$ cat src/rtl/load_store_unit.sv
// Byte/half/word load-store to word memory; latency accept->resp 2 (load, word store), 3 (sub-word store), 1 (error).
// Backpressure: one request in flight, REQ_READY only in IDLE, response held until RESP_READY.
module load_store_unit #(
  parameter int DEPTH = 1024
) (
  input  logic        CLK,
  input  logic        RST,
  input  logic        REQ_VALID,
  output logic        REQ_READY,
  input  logic        REQ_WRITE,
  input  logic [1:0]  REQ_SIZE,
  input  logic        REQ_UNSIGNED,
  input  logic [31:0] REQ_ADDR,
  input  logic [31:0] REQ_WDATA,
  output logic        RESP_VALID,
  input  logic        RESP_READY,
  output logic [31:0] RESP_RDATA,
  output logic        RESP_ERR,
  output logic        MEM_WE,
  output logic [31:0] MEM_ADDRESS,
  output logic [31:0] MEM_DATA,
  input  logic [31:0] MEM_Q
);
  typedef enum logic [1:0] {S_IDLE, S_ACCESS, S_WRITE, S_RESP} state_t;

  state_t      r_state, w_next;
  logic        r_write, r_unsigned, r_err;
  logic [1:0]  r_size, r_lo;
  logic [31:0] r_wdata, r_old, r_rdata, r_mem_addr;
  logic        w_accept, w_req_err, w_subword;
  logic [7:0]  w_byte;
  logic [15:0] w_half;
  logic [31:0] w_load, w_merged;

  assign w_accept  = REQ_VALID && (r_state == S_IDLE);
  assign w_req_err = (REQ_SIZE == 2'b11)
                  || (REQ_SIZE == 2'b01 && REQ_ADDR[0])
                  || (REQ_SIZE == 2'b10 && REQ_ADDR[1:0] != 2'b00)
                  || ({2'b00, REQ_ADDR[31:2]} >= 32'(DEPTH));
  assign w_subword = r_write && (r_size != 2'b10);

  always_ff @(posedge CLK or posedge RST) begin
    if (RST) r_state <= S_IDLE;
    else     r_state <= w_next;
  end

  always_comb begin
    w_next = r_state;
    case (r_state)
      S_IDLE:   if (w_accept) w_next = w_req_err ? S_RESP : S_ACCESS;
      S_ACCESS: w_next = w_subword ? S_WRITE : S_RESP;
      S_WRITE:  w_next = S_RESP;
      S_RESP:   if (RESP_READY) w_next = S_IDLE;
      default:  w_next = S_IDLE;
    endcase
  end

  // Little-endian lane pick from the addressed word, then extension.
  always_comb begin
    w_byte = MEM_Q[{r_lo, 3'b000} +: 8];
    w_half = r_lo[1] ? MEM_Q[31:16] : MEM_Q[15:0];
    case (r_size)
      2'b00:   w_load = r_unsigned ? {24'h0, w_byte} : {{24{w_byte[7]}}, w_byte};
      2'b01:   w_load = r_unsigned ? {16'h0, w_half} : {{16{w_half[15]}}, w_half};
      default: w_load = MEM_Q;
    endcase
  end

  always_comb begin
    w_merged = r_old;
    if (r_size == 2'b00) w_merged[{r_lo, 3'b000} +: 8]        = r_wdata[7:0];
    else                 w_merged[{r_lo[1], 4'b0000} +: 16]   = r_wdata[15:0];
  end

  always_ff @(posedge CLK or posedge RST) begin
    if (RST) begin
      r_write    <= 1'b0;
      r_unsigned <= 1'b0;
      r_err      <= 1'b0;
      r_size     <= 2'b00;
      r_lo       <= 2'b00;
      r_wdata    <= 32'h0;
      r_old      <= 32'h0;
      r_rdata    <= 32'h0;
      r_mem_addr <= 32'h0;
    end else if (w_accept) begin
      r_write    <= REQ_WRITE;
      r_unsigned <= REQ_UNSIGNED;
      r_err      <= w_req_err;
      r_size     <= REQ_SIZE;
      r_lo       <= REQ_ADDR[1:0];
      r_wdata    <= REQ_WDATA;
      r_rdata    <= 32'h0;
      r_mem_addr <= {2'b00, REQ_ADDR[31:2]};
    end else if (r_state == S_ACCESS) begin
      if (!r_write) r_rdata <= w_load;
      if (w_subword) r_old <= MEM_Q;
    end
  end

  // Outputs decode straight from state so MEM_WE falls with RST, not on the next edge.
  always_comb begin
    REQ_READY   = (r_state == S_IDLE);
    RESP_VALID  = (r_state == S_RESP);
    RESP_RDATA  = r_rdata;
    RESP_ERR    = r_err;
    MEM_ADDRESS = r_mem_addr;
    MEM_WE      = 1'b0;
    MEM_DATA    = 32'h0;
    if (r_state == S_ACCESS && r_write && !w_subword) begin
      MEM_WE   = 1'b1;
      MEM_DATA = r_wdata;
    end else if (r_state == S_WRITE) begin
      MEM_WE   = 1'b1;
      MEM_DATA = w_merged;
    end
  end
endmodule

$ cat config.mk
export PLATFORM = asap7
export DESIGN_NAME = load_store_unit
export DESIGN_NICKNAME = d
export VERILOG_FILES = /design/src/rtl/load_store_unit.sv
export SDC_FILE = /design/constraint.sdc
export NUM_CORES = 1
export LEC_CHECK = 0
export BUFFER_PORTS_ARGS = -buffer_cell BUFx2_ASAP7_75t_R
export CAP_MARGIN = 20
export CORE_ASPECT_RATIO = 1.2
export CORE_MARGIN = 1
export CORE_UTILIZATION = 51
export CORNER = WC
export CTS_CLUSTER_DIAMETER = 15
export DETAILED_ROUTE_END_ITERATION = 10
export PLACE_DENSITY = 0.79
export REMOVE_ABC_BUFFERS = 1
export SYNTH_ARGS = -nofsm -noshare
export SYNTH_HDL_FRONTEND = slang
export SYNTH_SLANG_ARGS = --single-unit
$ cat constraint.sdc
# times in ps, capacitances in fF
create_clock -name CLK -period 815 [get_ports CLK]
set_clock_uncertainty 20 [all_clocks]
set_input_delay 244.5 -clock CLK [delete_from_list [all_inputs] [get_ports CLK]]
set_output_delay 244.5 -clock CLK [all_outputs]
set_load 0.5 [all_outputs]
==> summary.txt, run 1 <==
Status
  • Outcome: complete, no violations

Synthesis
  • Count of cell types in the netlist: 35
  • Post-Syn Instances: 924
  • Top_reg_cell synth: DFFASRHQNx1
  • Simple-Gate Fraction of Synth Area: 0.189
  • Mapped cell area: 122 um2
  • Avg Cell Area, Syn: 0.132 um2
  • XOR/XNOR share of the synthesized area: 0
  • Sequential area share after synthesis: 0.419
  • #FFs+latches synth: 135
  • Post-synthesis adder-cell area fraction: 0
  • Synthesis warning total: 1
  • Compound-Gate Fraction of Synth Area: 0.284
  • Ys async rst share: 1.00
  • Largest family of logic cells by synthesized area: compound AO/OA/AOI/OAI gates

Global routing
  • GRT Total Usage: 0.124
  • Grt total ovfl: 0
  • Vias in the first global route: 9038
  • First-pass GRT wire length: 4.82 mm
  • Pin count of the biggest net entering global routing: 97

Setup path
  • Cell chain of the critical path: BUFx3 -> AND2x2 -> AO21x2 -> NAND2x1 -> AO32x1 -> BUFx2
  • Crit start category: register
  • Critical-path top delay cell: DFFASRHQNx1
  • Critical Path RT: 551 ps
  • CP top delay family: compound AO/OA/AOI/OAI gates
  • Crit Path Max Fanout: 13
  • Buffers & Inverters on Critical Path: 2
  • Worst EP arrival: 528 ps
  • Critical path class: register to output port
  • Max incr delay on CP: 106 ps
  • CP endpoint kind: output port

CTS
  • Clk root buf: BUFx4
  • Clock transition at path regs: 22 ps
  • Clock sinks: 135
  • CTS buffer count: 17
  • Worst-case clock buffer depth: 2
  • Cts hold-fix bufs: 0
  • CTS H-tree depth: 4
  • TritonCTS clock tree: done
  • Clock latency at the later pin of the worst-skew pair: 124 ps

Power and ir drop
  • P_sw: 357 uW
  • Logic pwr share: 0.517
  • Pwr dens: 6710 mW/mm2
  • Reg power frac: 0.327
  • Leakage power: 1410 nW
  • P_int: 626 uW
  • Switching share of total power: 0.362
  • Max VDD drop: 2.45 mV
  • Clock power frac: 0.156

Finish
  • Nets: 1316
  • Layout area overhead: 20.2%
  • Final Cell Area: 147 um2
  • Non-Filler Instances: 1349
  • Share of post-route cells with drive strength above 1: 0.398
  • N_diodes: 0
  • Layout fillers: 1328

Placed design
  • Global placement routability congestion: 0.581
  • HPWL Detailed: 2.28 mm
  • Setup WS pre-CTS: 96.4 ps
  • Placed insts: 1306
  • # port buffers: 201
  • Cell Area, Placed: 141 um2

Timing
  • Slew @ Worst Pin: 260 ps
  • Max-slew headroom: 0.187
  • Period utilization: 0.972
  • PnR worst setup slack: 22.7 ps
  • RSZ-0062 raised after global routing: no
  • Setup violations, final: 0
  • Min cycle time layout: 792 ps
  • Final Hold Fails: 0
  • Setup TNS: 0 ps
  • Fmax: 1.26 GHz
  • Slew Viols, Final: 0

Floorplan
  • Starting Density: 0.517
  • Ports: 204
  • Die Ht: 18.9 um
  • Die area: 305 um2
  • Core ar.: 236 um2
  • Die X-Extent: 16.1 um
  • Std cell rows: 62

Routing
  • Wirelength per Cell: 2.35 um
  • DRC: 0
  • First-pass detailed-route iteration total: 4
  • Drt via density: 7.47
  • 1st-iter DRT viols: 325
  • Routed Antenna Nets: 0
  • Routed WL: 3.17 mm
  • Vias: 10100

Hold path
  • Worst hold-check path type: register to register

Run
  • Max_cap viols: 0
what timing repair did:
item / 4_1_cts / 5_1_grt
resized for setup: 5 / 1
pin swaps: 1 / 0
setup endpoints to repair: 32 / 30
setup buffers: 9 / 2
area by class of cell:
cell class	instances	area, um2	share of cell area
multi-input cells	562	57.9	0.395
flip-flops and latches	135	51.2	0.349
repair buffers	230	17.2	0.117
tie cells	137	5.99	0.0408
inverters	129	5.74	0.0391
clock buffers	23	4.34	0.0296
well taps	124	3.62	0.0246
clock inverters	9	0.787	0.00536
cell families (layout without fill, tap and decap cells):
logic type / count (synthesis) / count (layout)
flops: 135 / 135
buf+inv: 225 / 391
compound gates: 308 / 308
other cells: 2 / 137
simple gates: 254 / 254
registers in the layout, summed over array words and instances, names as in the netlist:
register and flops:
r_state 2, r_size 2, r_wdata 32, RESP_RDATA 32
MEM_ADDRESS 30, r_lo 2, r_old 32, RESP_ERR 1
r_write 1, r_unsigned 1
worst paths after layout:
path	endpoint	slack, ps	from	depth (start not counted)
max	MEM_DATA[25]	23	r_size[1]$_DFFE_PP0P_	6
min	MEM_ADDRESS[1]$_DFFE_PP0P_	83	MEM_ADDRESS[1]$_DFFE_PP0P_	2
max reg2reg	r_state[0]$_DFFE_PP0P_	222	r_size[1]$_DFFE_PP0P_	6
min reg2reg	MEM_ADDRESS[1]$_DFFE_PP0P_	83	MEM_ADDRESS[1]$_DFFE_PP0P_	2
max in group asynchronous	RESP_RDATA[12]$_DFFE_PP0P_	435	RST	3
min in group asynchronous	MEM_ADDRESS[1]$_DFFE_PP0P_	145	RST	2
synthesized netlist by cell type, types with 12 or more instances:
library cell  number  area [um2]
OA21x2           137        14.0
DFFASRHQNx1      135        51.2
INVx1            128        5.60
NAND2x1           99        8.66
BUFx2             79        5.76
AO21x1            62        5.42
AND2x2            48        4.20
OR3x1             44        3.85
AO32x1            32        3.73
AND3x1            26        2.27
AO221x1           25        3.65
BUFx3             15        1.31
OR4x1             12        1.22
layer usage:
metal / vias up / part of all wire / global-route usage / wire length (um)
M1: 3605 / - / - / -
M2: 5441 / 0.32 / 0.270 / 1000
M3: 862 / 0.50 / 0.248 / 1570
M4: 170 / 0.13 / 0.0374 / 403
M5: 0 / 0.060 / 0.0528 / 191
M6: 0 / 0 / 0 / 0
M7: - / 0 / 0 / 0
placed cells by master (no fill, tap or decap), drive strengths merged:
master,netlist,routed
OR3,44,44
AND2,48,48
AO211,1,1
AND3,26,26
NAND2,99,99
AO22,1,1
AND5,9,9
AO221,25,25
OA21,137,137
BUF,96,253
DFFASRHQN,135,135
INV,129,138
AND4,9,9
TIELO,1,2
AOI211,8,8
AO21,62,62
NAND3,1,1
NOR2,2,2
OAI21,8,8
AOI21,1,1
OR5,1,1
OR2,2,2
AO32,32,32
OAI22,8,8
TIEHI,1,135
OA211,9,9
OR4,13,13
OA31,8,8
OA22,8,8
power groups by stage:
stage               clock network (mW)  logic, mW  registers, mW
finish                           0.153      0.509          0.322
global route                     0.159      0.533          0.325
CTS                              0.154      0.505          0.322
detailed placement                   0      0.492          0.329
global placement                     0      0.486          0.328
floorplan                            0      0.367          0.330
worst min-delay path, stage by stage (launching register included):
cell	delay (ps)
DFFASRHQNx1	86
NAND2x1	16
OA21x2	24
stage by stage:
step / util / hold WS, ps / power [mW]
floorplan: - / 80.4 / 0.697
global placement: 0.596 / 82.1 / 0.815
detailed placement: 0.596 / 82.7 / 0.821
CTS: 0.621 / 82.9 / 0.981
global route: 0.622 / 84.5 / 1.02
finish: 0.622 / 82.6 / 0.984
(Power assumes the default switching activity.)
==> run 2: changes to the inputs <==
--- a/config.mk
+++ b/config.mk
@@ -5,15 +5,16 @@
 export SDC_FILE = /design/constraint.sdc
 export NUM_CORES = 1
 export LEC_CHECK = 0
-export BUFFER_PORTS_ARGS = -buffer_cell BUFx2_ASAP7_75t_R
+export ABC_AREA = 1
 export CAP_MARGIN = 20
 export CORE_ASPECT_RATIO = 1.2
 export CORE_MARGIN = 1
-export CORE_UTILIZATION = 51
+export CORE_UTILIZATION = 52
 export CORNER = WC
 export CTS_CLUSTER_DIAMETER = 15
 export DETAILED_ROUTE_END_ITERATION = 10
-export PLACE_DENSITY = 0.79
+export DONT_BUFFER_PORTS = 1
+export PLACE_DENSITY = 0.72
 export REMOVE_ABC_BUFFERS = 1
 export SYNTH_ARGS = -nofsm -noshare
 export SYNTH_HDL_FRONTEND = slang
==> run 2 against run 1 <==
  * Sequential share of layout area rose by 3.6 points
  * Combinational power fell by 4.7%
  * Area after synthesis rose by 0.25%
  * Sequential power fell by 3%
  * Via count fell by 17%
  * Largest cell class unchanged
==> summary.txt, run 2 <==
Status
  • Outcome: complete, no violations

Hold path
  • HP Start: RESP_RDATA[7]$_DFFE_PP0P_
  • Worst hold-check path type: register to register
  • Hold endpoint: RESP_RDATA[7]$_DFFE_PP0P_
  • Hold depth: 1 (-1)

CTS
  • Clock transition at path regs: 22 ps (about the same)
  • TritonCTS clock tree: done
  • Clk root buf: BUFx4
  • CTS buffer count: 17 (unchanged)
  • Clock latency at the later pin of the worst-skew pair: 126 ps (+2 ps)
  • CTS H-tree depth: 4 (unchanged)
  • Cts hold-fix bufs: 0 (unchanged)
  • Clock sinks: 135 (unchanged)
  • Worst-case clock buffer depth: 2 (unchanged)

Floorplan
  • Ports: 204 (unchanged)
  • Die X-Extent: 16.0 um (-0.74%)
  • Starting Density: 0.533 (+0.0159)
  • Die Ht: 18.8 um (-0.75%)
  • Core ar.: 229 um2 (-2.7%)
  • Die area: 301 um2 (-1.5%)
  • Std cell rows: 61 (-1.6%)

Synthesis
  • Mapped cell area: 122 um2 (+0.25%)
  • Top post-synthesis cells by area: DFFASRHQNx1 42%, AO21x1 11%, NOR2x1 9.6%
  • Post-Syn Instances: 931 (+0.76%)
  • Sequential area share after synthesis: 0.418 (-0.00105)
  • Synthesis warning total: 1 (unchanged)
  • Most common cell in the netlist: AO21x1
  • #FFs+latches synth: 135 (unchanged)
  • Ys async rst share: 1.00 (unchanged)
  • Count of cell types in the netlist: 29 (-17%)
  • Most area-hungry cell type in the Yosys netlist: DFFASRHQNx1
  • Top_reg_cell synth: DFFASRHQNx1
  • Most instantiated cells after synthesis: 151 x AO21x1, 135 x DFFASRHQNx1, 134 x NOR2x1, 112 x INVx1, 93 x NAND2x1
  • Avg Cell Area, Syn: 0.131 um2 (-0.50%)
  • Top-area cell type share of the netlist area: 0.418 (-0.00105)

Placed design
  • # port buffers: 0 (-100%)
  • HPWL Detailed: 2.02 mm (-12%)
  • Placed insts: 1136 (-13%)
  • Global placement routability congestion: 0.586 (+0.89%)

Finish
  • Share of post-route cells with drive strength above 1: 0.0952 (-0.302)
  • Most frequent cells in the layout: 151 x AO21x1, 135 x DFFASRHQNx1, 135 x TIEHIx1, 134 x NOR2x1, 109 x INVx1
  • Non-Filler Instances: 1172 (-13%)
  • Layout area overhead: 8.85%
  • N_diodes: 0 (unchanged)
  • Layout fillers: 1268 (-4.5%)
  • Nets: 1141 (-13%)
  • Sequential Area: 51.2 um2 (unchanged)
  • Core Util, Final: 0.581 (-0.0416)
  • Commonest non-fill, non-tap cell in the layout: AO21x1
  • Multi-input logic area: 60.2 um2 (+3.9%)

Global routing
  • GRT Total Usage: 0.111 (-0.0132)
  • Grt total ovfl: 0 (unchanged)
  • First-pass GRT wire length: 4.20 mm (-13%)
  • Vias in the first global route: 7807 (-14%)
  • Pin count of the biggest net entering global routing: 70 (-28%)

Setup path
  • Crit start category: register
  • Critical path class: register to output port
  • Critical Path RT: 551 ps (about the same)
  • Buffers & Inverters on Critical Path: 2 (unchanged)
  • CP top delay family: buffers and inverters
  • Cell chain of the critical path: BUFx5 -> NAND2x2 -> BUFx6f -> NAND2x1 -> OA211x2 -> OAI22x1
  • CP endpoint kind: output port
  • Crit Path Max Fanout: 48 (+35)
  • Reg2reg start: r_lo[1]$_DFFE_PP0P_
  • Cells on worst reg2reg path: 7 (+1)
  • Crit. path cell count: 6 (unchanged)
  • R2R Setup Slk: 210 ps (-11 ps)
  • R2R Path End: RESP_RDATA[20]$_DFFE_PP0P_
  • Worst EP arrival: 535 ps (+7 ps)
  • Critical-path top delay cell: DFFASRHQNx1
  • Max incr delay on CP: 104 ps (-2 ps)

Timing
  • Hold Slack: 63.3 ps (-19.3 ps)
  • Max-slew headroom: 0.194 (+0.00627)
  • Period utilization: 0.981 (+0.00852)
  • Slew Viols, Final: 0 (unchanged)
  • Min cycle time layout: 799 ps (+6.94 ps)
  • Fmax: 1.25 GHz (-0.87%)
  • Slew @ Worst Pin: 258 ps (-2.01 ps)
  • Final Hold Fails: 0 (unchanged)
  • RSZ-0062 raised after global routing: no
  • Setup violations, final: 0 (unchanged)

Routing
  • DRC: 0 (unchanged)
  • 1st-iter DRT viols: 206 (-37%)
  • Vias: 8398 (-17%)
  • Routed WL: 2.75 mm (-13%)
  • Drt via density: 7.17 (-4.1%)
  • Routed Antenna Nets: 0 (unchanged)
  • Wirelength per Cell: 2.35 um (-0.12%)
  • First-pass detailed-route iteration total: 4 (unchanged)

Run
  • Max_cap viols: 0 (unchanged)

Power and ir drop
  • Pwr dens: 7110 mW/mm2 (+6.0%)
  • Max VDD drop: 2.71 mV (+11%)
  • Leakage power: 1150 nW (-18%)
==> run 2: cell types whose count changed in the layout (fill, tap and decap cells not counted), sizes merged, moves of 26 or more <==
cell / before / now
NOR2: 2 / 136
AO32: 32 / 1
OAI21: 8 / 75
AND2: 48 / 9
OR3: 44 / 18
AO21: 62 / 151
AOI21: 1 / 52
OA21: 137 / 13
BUF: 253 / 44
==> run 2: what timing repair did <==
item                       in CTS  in global routing
setup endpoints to repair      32                 28
gates cloned                    1                  0
gates resized for setup         3                  5
pin swaps                       1                  1
setup buffers                   2                  1
==> run 2: cell families after synthesis <==
logic type      after synthesis  synth area share
buf+inv                     185            0.0909
simple gates                263             0.190
other cells                   2          0.000715
compound gates              346             0.300
flops                       135             0.418
==> run 2: stage by stage <==
stage	setup TNS, ps	area (um2)	setup WS [ps]	power (mW)
CTS	0	133	2.47	0.947
floorplan	-61867	123	-472	0.744
global placement	0	128	98.4	0.789
global route	0	133	3.45	0.986
detailed placement	0	128	93.0	0.793
finish	0	133	15.8	0.947
==> run 2: worst max-delay path by stage <==
stage / start / endpoint / slack, ps
floorplan: REQ_VALID / RESP_RDATA[0]$_DFFE_PP0P_ / -472
global placement: r_lo[0]$_DFFE_PP0P_ / MEM_DATA[5] / 98
detailed placement: r_lo[0]$_DFFE_PP0P_ / MEM_DATA[5] / 93
CTS: r_state[0]$_DFFE_PP0P_ / MEM_DATA[0] / 2
global route: r_size[1]$_DFFE_PP0P_ / MEM_DATA[3] / 3
finish: r_lo[1]$_DFFE_PP0P_ / MEM_DATA[10] / 16
==> run 2: routing by layer <==
metal,wire (um),global-route usage,up-vias
M7,0,0,-
M6,0,0,0
M5,205,0.0527,4
M4,318,0.0563,137
M3,1270,0.210,509
M2,960,0.230,4625
M1,-,-,3123
==> run 2: final cells by class <==
cell class | instances | share of cell area
well taps | 122 | 0.0267
repair buffers | 18 | 0.0138
inverters | 118 | 0.0412
tie cells | 137 | 0.0450
multi-input cells | 610 | 0.452
clock buffers | 26 | 0.0339
flip-flops and latches | 135 | 0.384
clock inverters | 6 | 0.00339
==> run 2: where the power goes <==
group,total (mW),internal [mW],switching [mW]
sequential,0.312,0.249,0.0627
combinational,0.485,0.204,0.280
clock,0.150,0.0899,0.0604
total,0.947,0.543,0.403
==> run 3: changes to the inputs <==
--- a/config.mk
+++ b/config.mk
@@ -8,7 +8,7 @@
 export ABC_AREA = 1
 export CAP_MARGIN = 20
 export CORE_ASPECT_RATIO = 1.2
-export CORE_MARGIN = 1
+export CORE_MARGIN = 1.5
 export CORE_UTILIZATION = 52
 export CORNER = WC
 export CTS_CLUSTER_DIAMETER = 15
==> run 3 against run 2 <==
  * Global-route usage shrank 0.67 points
  * Flip-flop and latch count is the same
  * Worst setup slack gained 9.4 ps
  * Wire length grew 3.9%
  * Fmax grew 1.2%
  * First-iteration DRC count shrank 8.7%
  * Cell count grew 0.51%
  * Sequential share of layout area shrank 0.092 points
  * Critical path type unchanged
  * Clock-buffer cell count shrank 4
  * Combinational power is essentially flat
  * Non-clock buffer count grew 7
  * Critical path depth is the same
  * Critical endpoint is now MEM_DATA[25]
==> summary.txt, run 3 (synthesis gave the netlist of run 2 again) <==
Hold path
  • HP Start: RESP_RDATA[7]$_DFFE_PP0P_
  • Worst hold-check path type: register to register

Routing
  • Routed WL: 2.86 mm (+3.9%)
  • Wirelength per Cell: 2.43 um (+3.4%)
  • 1st-iter DRT viols: 188 (-8.7%)
  • Routed Antenna Nets: 0 (unchanged)
  • DRC: 0 (unchanged)
  • First-pass detailed-route iteration total: 4 (unchanged)
  • Vias: 8480 (+0.98%)
  • Drt via density: 7.20 (+0.46%)

Global routing
  • First-pass GRT wire length: 4.38 mm (+4.4%)
  • Grt M3 use: 0.202 (-0.00806)
  • M2 Use GR: 0.213 (-0.0172)
  • Vias in the first global route: 7882 (+0.96%)
  • Pin count of the biggest net entering global routing: 69 (-1.4%)
  • GRT Total Usage: 0.104 (-0.00668)
  • M4 usage: 0.0580 (+0.00171)
  • GRT Max-Usage Layer: M2
  • Grt total ovfl: 0 (unchanged)

Power and ir drop
  • Max VDD drop: 2.32 mV (-14%)
  • Total power: 945 uW (-0.18%)
  • Pwr dens: 7080 mW/mm2 (-0.42%)
  • Leakage power: 1170 nW (+1.2%)

Timing
  • Final Hold Fails: 0 (unchanged)
  • RSZ-0062 raised after global routing: no
  • Hold Slack: 64.1 ps (+0.819 ps)
  • Slew Viols, Final: 0 (unchanged)
  • Slew @ Worst Pin: 255 ps (-3.14 ps)
  • Period utilization: 0.969 (-0.0115)
  • Setup violations, final: 0 (unchanged)
  • Setup TNS: 0 ps (unchanged)
  • Max-slew headroom: 0.203 (+0.00982)
  • Min cycle time layout: 790 ps (-9.39 ps)
  • Fmax: 1.27 GHz (+1.2%)

Finish
  • Share of post-route cells with drive strength above 1: 0.0994 (+0.00419)
  • Nets: 1147 (+0.53%)
  • Non-Filler Instances: 1178 (+0.51%)
  • Layout area overhead: 9.11%
  • N_diodes: 0 (unchanged)
  • Most frequent cells in the layout: 151 x AO21x1, 135 x DFFASRHQNx1, 135 x TIEHIx1, 134 x NOR2x1, 110 x INVx1
  • Final Cell Area: 134 um2 (+0.24%)
  • Commonest non-fill, non-tap cell in the layout: AO21x1

Floorplan
  • Die Ht: 19.8 um (+5.3%)
  • Ports: 204 (unchanged)
  • Starting Density: 0.531 (-0.00206)
  • Std cell rows: 61 (unchanged)
  • Core ar.: 230 um2 (+0.39%)
  • Die area: 337 um2 (+12%)
  • Die X-Extent: 17.0 um (+6.2%)

Setup path
  • Critical Path RT: 551 ps (about the same)
  • Worst EP arrival: 525 ps (-9 ps)
  • Critical path class: register to output port
  • Critical path origin: r_state[0]$_DFFE_PP0P_
  • Crit start category: register
  • Reg2reg start: r_lo[1]$_DFFE_PP0P_
  • CP endpoint kind: output port
  • Crit Path Max Fanout: 24 (-50%)

Placed design
  • Global placement routability congestion: 0.566 (-3.5%)
  • HPWL Detailed: 2.17 mm (+7.3%)
  • # port buffers: 0 (unchanged)
  • Placed insts: 1145 (+0.79%)
  • Cell Area, Placed: 128 um2 (+0.63%)

CTS
  • Clk root buf: BUFx4
  • Clock sinks: 135 (unchanged)
  • Worst-case clock buffer depth: 2 (unchanged)
  • Clock latency at the later pin of the worst-skew pair: 125 ps (about the same)
  • Clock transition at path regs: 23 ps (about the same)
  • CTS H-tree depth: 4 (unchanged)
  • CTS buffer count: 17 (unchanged)
  • Cts hold-fix bufs: 0 (unchanged)
  • TritonCTS clock tree: done

Status
  • Outcome: complete, no violations

Run
  • Max_cap viols: 0 (unchanged)
## run 3: area by class of cell
type,count,area (um2)
clock inverter,10,0.831
inverter,118,5.44
fill,1298,96.8
timing repair buffer,25,2.39
tie,137,5.99
clock buffer,22,4.10
sequential,135,51.2
multi-input combinational,609,60.1
tap,122,3.56
## run 3: worst max-delay path, stage by stage (launching register included)
cell,delay (ps)
DFFASRHQNx1,122
INVx2,47
AND3x1,60
AND2x2,46
INVx4,44
BUFx2,52
OAI21x1,18
## run 3: report_power, final
group	internal (mW)	total, mW	switching [mW]
registers	0.249	0.312	0.0626
clock network	0.0852	0.149	0.0633
logic	0.204	0.485	0.280
## run 3: per-stage QoR
stage,setup WS [ps],util
6_report,25.2,0.580
5_1_grt,6.09,0.580
4_1_cts,1.45,0.579
3_5_place_dp,92.0,0.557
3_3_place_gp,98.2,0.557
2_1_floorplan,-472,-
## run 3: final timing paths
check,to,slack (ps),depth (start not counted)
setup reg to reg,RESP_RDATA[26]$_DFFE_PP0P_,247,7
setup / recovery,MEM_DATA[25],25,6
max in group asynchronous,r_old[25]$_DFFE_PP0P_,456,2
hold reg to reg,RESP_RDATA[7]$_DFFE_PP0P_,64,1
hold / removal,RESP_RDATA[7]$_DFFE_PP0P_,64,1
min in group asynchronous,MEM_ADDRESS[2]$_DFFE_PP0P_,120,1
## run 3: repair_timing
action / in CTS / in global routing
hold endpoints to repair: 0 / 0
pin swaps: 0 / 0
gates resized for setup: 2 / 5
gates cloned: 0 / 0
setup buffers: 1 / 0
setup endpoints to repair: 28 / 12
## run 3: routing by layer
| metal | up-vias | wire [um] |
|---|---|---|
| M6 | 0 | 0 |
| M5 | 0 | 180 |
| M2 | 4626 | 955 |
| M3 | 571 | 1330 |
| M7 | - | 0 |
| M4 | 149 | 390 |
| M1 | 3134 | - |
